**src/rtl/input_entry_ctrl_pkg.sv**
```systemverilog
// input_entry_ctrl_pkg
//   Shared types and constants for the operator numeric-entry controller:
//   FSM state encoding, cursor positions, BCD limits, and small helpers for
//   saturating BCD steps and sign/BCD-to-two's-complement conversion.
package input_entry_ctrl_pkg;

  typedef enum logic [1:0] {
    ST_IDLE   = 2'd0,
    ST_EDIT   = 2'd1,
    ST_COMMIT = 2'd2
  } state_t;

  localparam logic [1:0] CUR_SIGN = 2'd0;
  localparam logic [1:0] CUR_HUN  = 2'd1;
  localparam logic [1:0] CUR_TEN  = 2'd2;
  localparam logic [1:0] CUR_ONE  = 2'd3;

  localparam logic [3:0] BCD_MAX = 4'd9;

  // One saturating step of a BCD digit: never wraps past 9 or below 0.
  function automatic logic [3:0] bcd_step(input logic [3:0] d, input logic up);
    logic [3:0] r;
    if (up) r = (d >= BCD_MAX) ? BCD_MAX : d + 4'd1;
    else    r = (d == 4'd0) ? 4'd0 : d - 4'd1;
    return r;
  endfunction

  // Sign + three BCD digits -> 32-bit two's complement. The magnitude fits
  // in 11 bits (max 999), so negation is done there and then sign-extended.
  // A negative zero naturally comes out as 0.
  function automatic logic [31:0] bcd_to_value(input logic       neg,
                                               input logic [3:0] hun,
                                               input logic [3:0] ten,
                                               input logic [3:0] one);
    logic [10:0] mag;
    logic [10:0] v;
    mag = 11'(hun) * 11'd100 + 11'(ten) * 11'd10 + 11'(one);
    v   = neg ? (11'd0 - mag) : mag;
    return {{21{v[10]}}, v};
  endfunction

endpackage

```
**src/rtl/input_entry_ctrl_key_repeat.sv**
```systemverilog
// input_key_repeat
//   Press/auto-repeat event generator for one debounced button level.
//   Emits a single-cycle key_event on the first tick the button is seen high,
//   again once it has been held REPEAT_DLY ticks, then every REPEAT_RATE
//   ticks for as long as it stays high. Releasing clears both counters.
// Ports:
//   clk, rst   - clock, synchronous active-high reset
//   tick       - button-sample strobe; everything happens on tick cycles
//   level      - debounced button level
//   key_event  - combinational event, valid only in a tick cycle
module input_key_repeat
  #(
    parameter int REPEAT_DLY  = 50,
    parameter int REPEAT_RATE = 10
  )
  (
    input  logic clk,
    input  logic rst,
    input  logic tick,
    input  logic level,
    output logic key_event
  );

  localparam int HW = (REPEAT_DLY  > 1) ? $clog2(REPEAT_DLY + 1)  : 1;
  localparam int RW = (REPEAT_RATE > 1) ? $clog2(REPEAT_RATE + 1) : 1;
  localparam logic [HW-1:0] DLY_V     = HW'(REPEAT_DLY);
  localparam logic [RW-1:0] RATE_LAST = RW'(REPEAT_RATE - 1);

  // held_reg: consecutive high ticks seen so far, saturating at REPEAT_DLY.
  // Zero means the previous tick sampled the button low.
  logic [HW-1:0] held_reg;
  // rate_reg: ticks since the last repeat event once past the delay.
  logic [RW-1:0] rate_reg;

  always_comb begin
    key_event = 1'b0;
    if (tick && level) begin
      if (held_reg < DLY_V)
        key_event = (held_reg == '0) || (held_reg + HW'(1) == DLY_V);
      else
        key_event = (rate_reg == RATE_LAST);
    end
  end

  always_ff @(posedge clk) begin
    if (rst) begin
      held_reg <= '0;
      rate_reg <= '0;
    end else if (tick) begin
      if (!level) begin
        held_reg <= '0;
        rate_reg <= '0;
      end else if (held_reg < DLY_V) begin
        held_reg <= held_reg + HW'(1);
        rate_reg <= '0;
      end else begin
        rate_reg <= (rate_reg == RATE_LAST) ? '0 : rate_reg + RW'(1);
      end
    end
  end

endmodule

```
**src/rtl/input_entry_ctrl.sv**
```systemverilog
// input_entry_ctrl
//   Operator numeric entry: the CPU pulses edit_req, the operator edits a
//   sign digit and three BCD digits with inc/dec/next, enter commits the
//   signed value which is then offered to the CPU over val_valid/val_ack.
// Ports:
//   clk, rst                         - clock, synchronous active-high reset
//   btn_inc/dec/next/enter           - debounced button levels
//   edit_req                         - one-cycle CPU request to start entry
//   val_ack                          - CPU has consumed the committed value
//   val_valid, value                 - committed value handshake (32-bit signed)
//   sign, d_hun, d_ten, d_one        - current entry for the display
//   cursor, digit_sel                - selected digit (binary and one-hot)
//   editing                          - high while the entry is being edited
module input_entry_ctrl
  import input_entry_ctrl_pkg::*;
  #(
    parameter int TICK_DIV    = 120,
    parameter int REPEAT_DLY  = 50,
    parameter int REPEAT_RATE = 10
  )
  (
    input  logic        clk,
    input  logic        rst,
    input  logic        btn_inc,
    input  logic        btn_dec,
    input  logic        btn_next,
    input  logic        btn_enter,
    input  logic        edit_req,
    input  logic        val_ack,
    output logic        val_valid,
    output logic [31:0] value,
    output logic        sign,
    output logic [3:0]  d_hun,
    output logic [3:0]  d_ten,
    output logic [3:0]  d_one,
    output logic [1:0]  cursor,
    output logic [3:0]  digit_sel,
    output logic        editing
  );

  localparam int TW = (TICK_DIV > 1) ? $clog2(TICK_DIV) : 1;
  localparam logic [TW-1:0] TICK_LAST = TW'(TICK_DIV - 1);

  logic [TW-1:0] tick_cnt_reg;
  logic          tick;
  state_t        state_reg;
  logic          next_prev_reg;
  logic          enter_prev_reg;
  logic          next_ev;
  logic          enter_ev;
  logic [1:0]    key_level;
  logic [1:0]    key_ev;
  logic          inc_ev;
  logic          dec_ev;

  assign tick     = (tick_cnt_reg == TICK_LAST);
  // next/enter have no auto-repeat: a plain rising edge between ticks.
  assign next_ev  = tick && btn_next  && !next_prev_reg;
  assign enter_ev = tick && btn_enter && !enter_prev_reg;

  // Index 0 = inc, index 1 = dec.
  assign key_level = {btn_dec, btn_inc};

  genvar gi;
  generate
    for (gi = 0; gi < 2; gi++) begin : g_key
      input_key_repeat #(
        .REPEAT_DLY  (REPEAT_DLY),
        .REPEAT_RATE (REPEAT_RATE)
      ) u_key_repeat (
        .clk       (clk),
        .rst       (rst),
        .tick      (tick),
        .level     (key_level[gi]),
        .key_event (key_ev[gi])
      );
    end
  endgenerate

  assign inc_ev = key_ev[0];
  assign dec_ev = key_ev[1];

  always_ff @(posedge clk) begin
    if (rst) begin
      tick_cnt_reg   <= '0;
      state_reg      <= ST_IDLE;
      next_prev_reg  <= 1'b0;
      enter_prev_reg <= 1'b0;
      val_valid      <= 1'b0;
      value          <= '0;
      sign           <= 1'b0;
      d_hun          <= '0;
      d_ten          <= '0;
      d_one          <= '0;
      cursor         <= CUR_SIGN;
      digit_sel      <= 4'b0001;
      editing        <= 1'b0;
    end else begin
      tick_cnt_reg <= tick ? '0 : tick_cnt_reg + TW'(1);

      // Previous samples track the buttons in every state so that a button
      // already held when editing starts does not count as a fresh press.
      if (tick) begin
        next_prev_reg  <= btn_next;
        enter_prev_reg <= btn_enter;
      end

      case (state_reg)
        ST_IDLE: begin
          if (edit_req) begin
            state_reg <= ST_EDIT;
            editing   <= 1'b1;
            cursor    <= CUR_SIGN;
            digit_sel <= 4'b0001;
          end
        end

        ST_EDIT: begin
          // enter > next > inc/dec; inc and dec together cancel out.
          if (enter_ev) begin
            value     <= bcd_to_value(sign, d_hun, d_ten, d_one);
            val_valid <= 1'b1;
            editing   <= 1'b0;
            state_reg <= ST_COMMIT;
          end else if (next_ev) begin
            cursor    <= cursor + 2'd1;
            digit_sel <= {digit_sel[2:0], digit_sel[3]};
          end else if (inc_ev != dec_ev) begin
            case (cursor)
              CUR_SIGN: sign  <= inc_ev;
              CUR_HUN:  d_hun <= bcd_step(d_hun, inc_ev);
              CUR_TEN:  d_ten <= bcd_step(d_ten, inc_ev);
              CUR_ONE:  d_one <= bcd_step(d_one, inc_ev);
              default:  sign  <= sign;
            endcase
          end
        end

        ST_COMMIT: begin
          if (val_valid && val_ack) begin
            val_valid <= 1'b0;
            state_reg <= ST_IDLE;
          end
        end

        default: state_reg <= ST_IDLE;
      endcase
    end
  end

endmodule

```
**config.mk**
```make
export PLATFORM = asap7
export DESIGN_NAME = input_entry_ctrl
export DESIGN_NICKNAME = d
export VERILOG_FILES = /design/src/rtl/input_entry_ctrl_pkg.sv /design/src/rtl/input_entry_ctrl_key_repeat.sv /design/src/rtl/input_entry_ctrl.sv
export SDC_FILE = /design/constraint.sdc
export NUM_CORES = 1
export LEC_CHECK = 0
export ABC_CLOCK_PERIOD_IN_PS = 730
export BUFFER_PORTS_ARGS = -buffer_cell BUFx4_ASAP7_75t_R
export CORE_UTILIZATION = 31
export CORNER = TC
export CTS_CLUSTER_DIAMETER = 50
export CTS_CLUSTER_SIZE = 12
export DETAILED_ROUTE_END_ITERATION = 8
export GPL_ROUTABILITY_DRIVEN = 0
export PLACE_DENSITY = 0.47
export SYNTH_ARGS = -nofsm -noshare
export SYNTH_HDL_FRONTEND = slang
export SYNTH_SLANG_ARGS = --single-unit
```
**constraint.sdc**
```tcl
# times in ps, capacitances in fF
create_clock -name clk -period 730 [get_ports clk]
set_input_delay 0 -clock clk [delete_from_list [all_inputs] [get_ports clk]]
set_output_delay 0 -clock clk [all_outputs]
set_load 1 [all_outputs]
```
* Word-level counts from Yosys, hierarchy flattened *
Cells that the tools add are included.

word-level totals
  flip-flop bits (word level) = 63
  bits of input ports = 8
  output and inout bits = 53
  logic and storage cells = 133

cells by class
  $add $sub $neg = 15
  multiply operators = 2
  $lt $le $gt $ge = 5
  equality and inequality tests = 18
  multiplexer cells = 42
  bitwise logic cells = 2
  reductions and logical operators = 32

operators with widths
  operator                                                             number
  4-bit 2-to-1 mux                                                     18
  6-bit 2-to-1 mux                                                     4
  4-bit by 1-bit adder with 4-bit output, second input constant        5
  5-bit AND reduction                                                  4
  6-bit by 1-bit adder with 6-bit output, second input constant        2
  6-bit equality test, second input constant                           2
  4-bit >= comparator, second input constant                           3
  4-bit zero test                                                      3
  6-bit zero test                                                      2
  6-bit < comparator, second input constant                            2
  2-bit 2-to-1 mux                                                     6
  4-bit by 1-bit subtractor with 4-bit output, second input constant   3
  11-bit by 4-bit adder with 11-bit output                             1
  11-bit by 8-bit adder with 11-bit output                             1
  11-bit 2-to-1 mux                                                    1
  1-bit by 11-bit subtractor with 11-bit output, first input constant  1
  2-bit inequality test, second input constant                         5
  4-bit by 5-bit multiplier with 9-bit output, second input constant   1
  3-bit AND reduction                                                  3
  4-bit equality test, second input constant                           2
  1-bit 2-to-1 mux                                                     8
  4-bit one-hot mux with 2 select lines                                1
  7-bit by 1-bit adder with 7-bit output, second input constant        1
  7-bit equality test, second input constant                           1
  18 further kinds                                                     36

* Depth between registers and ports, before layout *
Gate-level depths: netlist of the first run.

  depth in word-level cells = 7
  gate-level depth with buffers = 12
  mapped depth without buffers = 10

* By module *
A second synthesis of the first run with hierarchy kept.

second synthesis, totals
  cells, all modules = 569
  area total of the unflattened synthesis = 67.943 µm²

by module, submodules not included
  module            instances  cells an instance  area each (µm²)  seq. area each (µm²)
  input_entry_ctrl  1          417                49.659           12.539
  input_key_repeat  2          76                 9.142            2.916

* Worst setup path after synthesis of the first run *
Ideal clock, no wire load.

  kind = reg-to-reg
  start = register d_ten[0]
  end = register value[8]
  library setup time = 20.1 ps
  data arrival time = 483.9 ps
  data required time = 709.9 ps
  setup slack = 226.0 ps
  cell stages (with the launch flop) = 13
  buffers on the path = 2
  clock period less this slack = 504.0 ps
  path through = DFFHQNx1 > BUFx3 > BUFx2 > XOR2x2 > FAx1 > FAx1 > MAJx2 > AO21x1 > XNOR2x2 > OR2x2 > OA211x2 > XOR2x2 > OA211x2

between the ends
  cells in the longest elaborated chain, start to end = 5

RTL lines
  element                                        RTL line                    text
  start: declaration                             input_entry_ctrl.sv:34      output logic [3:0] d_ten,
  start signal: assignment                       input_entry_ctrl.sv:132     CUR_TEN: d_ten <= bcd_step(d_ten, inc_ev);
  4-bit by 3-bit multiplier with 7-bit output *  input_entry_ctrl_pkg.sv:37  mag = 11'(hun) * 11'd100 + 11'(ten) * 11'd10 + 11'(one);
  11-bit by 8-bit adder with 11-bit output *     input_entry_ctrl_pkg.sv:37
  11-bit by 4-bit adder with 11-bit output *     input_entry_ctrl_pkg.sv:37
  1-bit by 11-bit subtractor with 11-bit output  input_entry_ctrl_pkg.sv:38  v = neg ? (11'd0 - mag) : mag;
  11-bit 2-to-1 mux *                            input_entry_ctrl_pkg.sv:38
  end signal: assignment                         input_entry_ctrl.sv:121     value <= bcd_to_value(sign, d_hun, d_ten, d_one);
  end: declaration                               input_entry_ctrl.sv:31      output logic [31:0] value,

Mark *: on every way between the ends. The rest lies on a longest branch, timed or not.
A chain may end at the register's enable or synchronous reset.

* Worst setup path after layout of the first run *
  start = register d_ten[1]
  end = register value[8]

Same word-level chain as after synthesis.

==> results of run 1 <==
[critical path: stages (launching register included)]
cell and delay [ps]:
DFFHQNx1 105, FAx1 108, NAND2x1 47, FAx1 37, XNOR2x2 39, XNOR2x2 38
OA21x2 27, OA21x2 22, OA211x2 38, XOR2x2 33, OA211x2 24
[synthesized netlist by cell type, types with 14 or more instances]
library cell and number:
INVx1 60, OA21x2 28, AO21x1 45, NOR2x1 24, XNOR2x2 18, DFFHQNx1 63
AND2x2 21, AOI21x1 14, NAND2x1 28, XOR2x2 16, AND3x1 33, BUFx2 49
OR3x1 29, OA211x2 31
[metrics by stage]
step	setup WS (ps)	utilization, %	area (um^2)	instances	hold slack (ps)
after global routing	167	36.2	75.0	693	1.02
after detailed placement	193	34.1	70.6	662	45.2
after global placement	199	34.1	70.6	662	45.0
after floorplan	226	-	65.2	547	19.4
final	196	36.2	75.0	693	3.70
after CTS	194	36.2	75.0	693	1.89
[where the power goes]
| part | switching (mW) | leakage [nW] | total (mW) | internal, mW |
|---|---|---|---|---|
| registers | 0.00142 | 13.8 | 0.105 | 0.103 |
| clock network | 0.0464 | 4.37 | 0.126 | 0.0794 |
| logic | 0.00782 | 64.3 | 0.0146 | 0.00667 |
| total | 0.0557 | 82.5 | 0.245 | 0.189 |
[final cells by class]
class	count	area (um^2)
Clock buffer	13	2.67
Multi-Input combinational cell	370	40.2
Inverter	61	2.68
Fill cell	1001	132
Sequential cell	63	18.4
Tap cell	106	3.09
Clock inverter	3	0.554
Timing Repair Buffer	77	7.39
[cell families (layout without fill, tap and decap cells)]
| group | count (synthesis) | after routing | synth area share [%] |
|---|---|---|---|
| DFF | 63 | 63 | 28.2 |
| buffers and inverters | 114 | 154 | 10.1 |
| and+or+nand+nor | 174 | 174 | 25.2 |
| AOI/OAI and AO/OA | 153 | 153 | 25.9 |
| adders and majority gates | 8 | 8 | 1.95 |
| xor gates and xnor gates | 35 | 35 | 8.64 |
[worst max-delay path by stage]
stage,to,slack [ps],cells after the start
6_report,value[8]$_SDFFE_PP0P_,196,10
5_1_grt,value[8]$_SDFFE_PP0P_,167,10
4_1_cts,value[8]$_SDFFE_PP0P_,194,10
3_5_place_dp,value[8]$_SDFFE_PP0P_,193,10
3_3_place_gp,value[8]$_SDFFE_PP0P_,199,10
2_1_floorplan,value[8]$_SDFFE_PP0P_,226,12
[timing repair]
item | in CTS | in global routing
hold buffers | 15 | 0
endpoints found under the setup margin | 0 | 0
hold endpoints to repair | 24 | 0
[layer usage]
layer  track usage, %  up-vias
M1                  -     1937
M2               14.3     2593
M3               11.6      209
M4               1.80       23
M5               2.04        0
M6                  0        0
M7                  0        -
==> flow_metrics.py, run 1 <==
metrics = {
    "run_status": {
        "outcome": "complete, no violations",
    },
    "timing": {
        "period_needed_ps": 534,
        "finClkSkew_ps": 4.26,
        "relSlewSlack_pct": 48.5,
        "setup_tns_ps": 0,
        "fmax_mhz": 1870,
        "period_share_pct": 73.1,
        "rsz0062_at_grt": "false",
        "tightestPinTransition_ps": 165,
        "slew_violations": 0,
        "finalSetupViolations": 0,
        "hold_violations": 0,
    },
    "route": {
        "drt_iter0_markers": 148,
        "drt_pre_antenna_iters": 4,
        "via_count": 4762,
        "routed.top_layer": "M5",
        "via_per_inst": 6.87,
        "drt-total-wl_mm": 1.34,
        "wire_per_inst_um": 1.94,
        "m3WireLength_um": 618,
        "post-route-drc-count": 0,
        "wl_m2_um": 576,
        "ant_nets": 0,
        "wl_m4_um": 120,
    },
    "finish": {
        "final_common_cell": "BUFx4",
        "drive_gt1_share_pct": 39.0,
        "most-common-layout-cells": "69 x BUFx4, 63 x DFFHQNx1, 60 x INVx1, 45 x AO21x1, 33 x AND3x1",
        "nets": 593,
        "area_growth_pct": 15.0,
        "largest_reg_flops": 12,
        "n_antenna_cell": 0,
    },
    "worst_setup_path": {
        "worstPathArrival_ps": 585,
        "ff2ff_setup_slack_ps": 196,
        "worstPathRequired_ps": 782,
        "rr_startpoint": "d_ten[1]$_SDFFE_PP0P_",
        "path_max_fanout": 13,
        "endpoint_kind": "register",
        "rr_endpoint": "value[8]$_SDFFE_PP0P_",
        "crit_start": "d_ten[1]$_SDFFE_PP0P_",
        "cp-start-kind": "register",
        "critPathKind": "register to register",
        "reg2reg_depth": 10,
    },
    "clocking": {
        "cts_root_buffer": "BUFx4",
        "ctsHtreeMaxLevel": 3,
        "cts-resized-gates": 0,
        "path_clk_slew_ps": 25,
        "cts.path.max_buffers": 2,
        "clock-sinks": 63,
        "clock_latency_ps": 65,
        "cts_tree": "built",
        "cts_made_buffers": 9,
        "postCtsSetupRepairBufs": 0,
    },
    "floorplanning": {
        "fp.dieH_um": 16.5,
        "num_io_pins": 61,
        "num_rows": 53,
        "coreArea_um2": 207,
        "die_area_um2": 272,
        "initial_core_util_pct": 31.5,
        "fp.dieW_um": 16.5,
    },
    "power_and_ir_drop": {
        "peakVddDrop_v": 0.00105,
        "total_power_mw": 0.245,
        "power_leakage_nw": 82.5,
        "power_density_nw_per_um2": 3270,
    },
    "synthesis": {
        "synth_seq_cells": 63,
        "syn_inst": 547,
        "ys_async_sr_fraction_pct": 0,
        "synth_area_leader_cell": "DFFHQNx1",
        "synth.distinct_cells": 40,
        "synth_seq_area_share_pct": 28.2,
        "syn_avg_cell_area_um2": 0.119,
        "yosysWarningCount": 1,
        "ys_top_cells_by_area": "DFFHQNx1 28%, AO21x1 6.0%, OA211x2 5.5%",
        "synthesis.area_um2": 65.2,
        "synth_top_area_share_pct": 28.2,
        "syn_nets": 558,
        "ys.flop_type": "DFFHQNx1",
    },
    "place": {
        "numPortBuffers": 60,
        "place_hpwl_um": 965,
    },
    "min_path": {
        "holdPathStages": 4,
        "hold_start": "rst",
        "min_path_type": "primary input to register",
        "min_to": "digit_sel[0]$_SDFFE_PP1P_",
    },
    "job": {
        "max_cap_viol_count": 0,
    },
    "global_route": {
        "grt_use_total_pct": 6.07,
        "grt_max_degree": 32,
        "grt.overflow.total": 0,
        "grt_pass1_wl_mm": 2.12,
        "first_global_vias": 4425,
    },
}
(Power assumes the default switching activity.)
==> run 2, diff against run 1 <==
--- a/config.mk
+++ b/config.mk
@@ -5,7 +5,7 @@
 export SDC_FILE = /design/constraint.sdc
 export NUM_CORES = 1
 export LEC_CHECK = 0
-export ABC_CLOCK_PERIOD_IN_PS = 730
+export ABC_CLOCK_PERIOD_IN_PS = 550
 export BUFFER_PORTS_ARGS = -buffer_cell BUFx4_ASAP7_75t_R
 export CORE_UTILIZATION = 31
 export CORNER = TC
==> constraint.sdc (replaced) <==
# times in ps, capacitances in fF
create_clock -name clk -period 550 [get_ports clk]
set_input_delay 0 -clock clk [delete_from_list [all_inputs] [get_ports clk]]
set_output_delay 0 -clock clk [all_outputs]
set_load 1 [all_outputs]
==> flow_metrics.py, run 2 (synthesized netlist as in run 1, its figures left out) <==
metrics = {
    "floorplanning": {
        "coreArea_um2": 207,
        "initial_core_util_pct": 31.5,
        "die_area_um2": 272,
        "fp.dieH_um": 16.5,
        "fp.dieW_um": 16.5,
        "num_io_pins": 61,
        "num_rows": 53,
    },
    "clocking": {
        "postCtsSetupRepairBufs": 0,
        "cts_root_buffer": "BUFx4",
        "ctsHtreeMaxLevel": 3,
        "cts_tree": "built",
        "cts_made_buffers": 9,
        "path_clk_slew_ps": 22,
        "cts.path.max_buffers": 2,
        "clock_latency_ps": 63,
        "clock-sinks": 63,
    },
    "timing": {
        "fmax_mhz": 2010,
        "finalSetupViolations": 0,
        "setup_tns_ps": 0,
        "period_share_pct": 90.3,
        "period_needed_ps": 497,
        "tightestPinTransition_ps": 258,
        "relSlewSlack_pct": 19.3,
        "finClkSkew_ps": 4.17,
        "slew_violations": 0,
        "hold_violations": 0,
        "whs_ps": 3.85,
        "rsz0062_at_grt": "false",
    },
    "finish": {
        "drive_gt1_share_pct": 39.8,
        "n_antenna_cell": 0,
        "final_common_cell": "BUFx4",
        "nets": 602,
        "area_growth_pct": 14.3,
        "largest_reg_flops": 12,
        "post-route-cell-area_um2": 74.5,
        "most-common-layout-cells": "69 x BUFx4, 63 x DFFHQNx1, 60 x INVx1, 45 x AO21x1, 33 x AND3x1",
    },
    "route": {
        "wl_m2_um": 605,
        "via_per_inst": 6.79,
        "drt_pre_antenna_iters": 3,
        "wl_m4_um": 124,
        "ant_nets": 0,
        "drt_iter0_markers": 119,
        "m3WireLength_um": 583,
        "post-route-drc-count": 0,
        "wire_per_inst_um": 1.92,
        "drt-total-wl_mm": 1.35,
        "via_count": 4760,
    },
    "global_route": {
        "grt_pass1_wl_mm": 2.15,
        "grt.overflow.total": 0,
        "grt_use_total_pct": 6.20,
        "first_global_vias": 4463,
        "grt_max_degree": 40,
    },
    "worst_setup_path": {
        "ff2ff_setup_slack_ps": 53,
        "endpoint_kind": "register",
        "worstPathRequired_ps": 599,
        "path_max_fanout": 8,
        "worstPathArrival_ps": 546,
        "critPathKind": "register to register",
        "reg2reg_depth": 10,
        "cp-start-kind": "register",
    },
    "place": {
        "place_hpwl_um": 981,
        "dpl_cell_area_um2": 71.5,
        "numPortBuffers": 60,
    },
    "min_path": {
        "min_path_type": "primary input to register",
        "holdPathStages": 4,
    },
    "power_and_ir_drop": {
        "peakVddDrop_v": 0.00119,
        "power_leakage_nw": 82.8,
        "total_power_mw": 0.275,
        "power_density_nw_per_um2": 3690,
    },
    "job": {
        "max_cap_viol_count": 0,
    },
    "run_status": {
        "outcome": "complete, no violations",
    },
}
## run 2: changes by cell type in the layout (fill, tap and decap cells not counted), sizes merged
cell / delta
BUF: +10
CKINVDC: -1
INV: -1
## run 2: cell type report
cell class / instances / area, um^2
inverter: 61 / 2.68
timing repair buffer: 86 / 8.19
fill: 1019 / 133
tap: 106 / 3.09
clock buffer: 14 / 1.91
multi-input combinational: 370 / 40.2
clock inverter: 1 / 0.0729
sequential: 63 / 18.4
## run 2: what timing repair did
item | CTS | global route
setup endpoints to repair | 0 | 0
resized for setup | 0 | 0
hold endpoints to repair | 23 | 0
hold buffers | 14 | 0
## run 2: worst paths after layout
| check | from | to |
|---|---|---|
| min reg2reg | g_key[0].u_key_repeat.rate_reg[0]$_SDFFE_PP0P_ | g_key[0].u_key_repeat.rate_reg[0]$_SDFFE_PP0P_ |
| min | btn_inc | g_key[0].u_key_repeat.held_reg[4]$_SDFFE_PP0P_ |
| max | d_one[2]$_SDFFE_PP0P_ | value[8]$_SDFFE_PP0P_ |
| max reg2reg | d_one[2]$_SDFFE_PP0P_ | value[8]$_SDFFE_PP0P_ |
## run 2: routing by layer
layer  GRT usage [%]  share of wire, %  vias up
M1                 -                 -     1955
M2              15.2                45     2569
M3              11.1                43      209
M4              2.15               9.2       27
M5              2.10               2.6        0
M6                 0                 0        0
M7                 0                 0        -
## run 2: power breakdown
group	switching, mW	internal (mW)	total, mW
Clock	0.0497	0.0668	0.117
Combinational	0.0103	0.00869	0.0190
Sequential	0.00192	0.137	0.139
## run 2: metrics by stage
stage | util [%] | worst slack, ps | std cells
after detailed placement | 34.5 | 48.6 | 672
after global placement | 34.5 | 53.6 | 672
after CTS | 36.0 | 50.3 | 701
after floorplan | - | 46.0 | 547
final | 36.0 | 53.1 | 701
after global routing | 36.0 | 27.8 | 701
## run 2: worst max-delay path, cell delays in order (launching register included)
cell	delay (ps)
DFFHQNx1	82
FAx1	95
NAND2x1	46
FAx1	36
XNOR2x2	39
XNOR2x2	38
OA21x2	27
OA21x2	22
OA211x2	38
XOR2x2	34
OA211x2	24
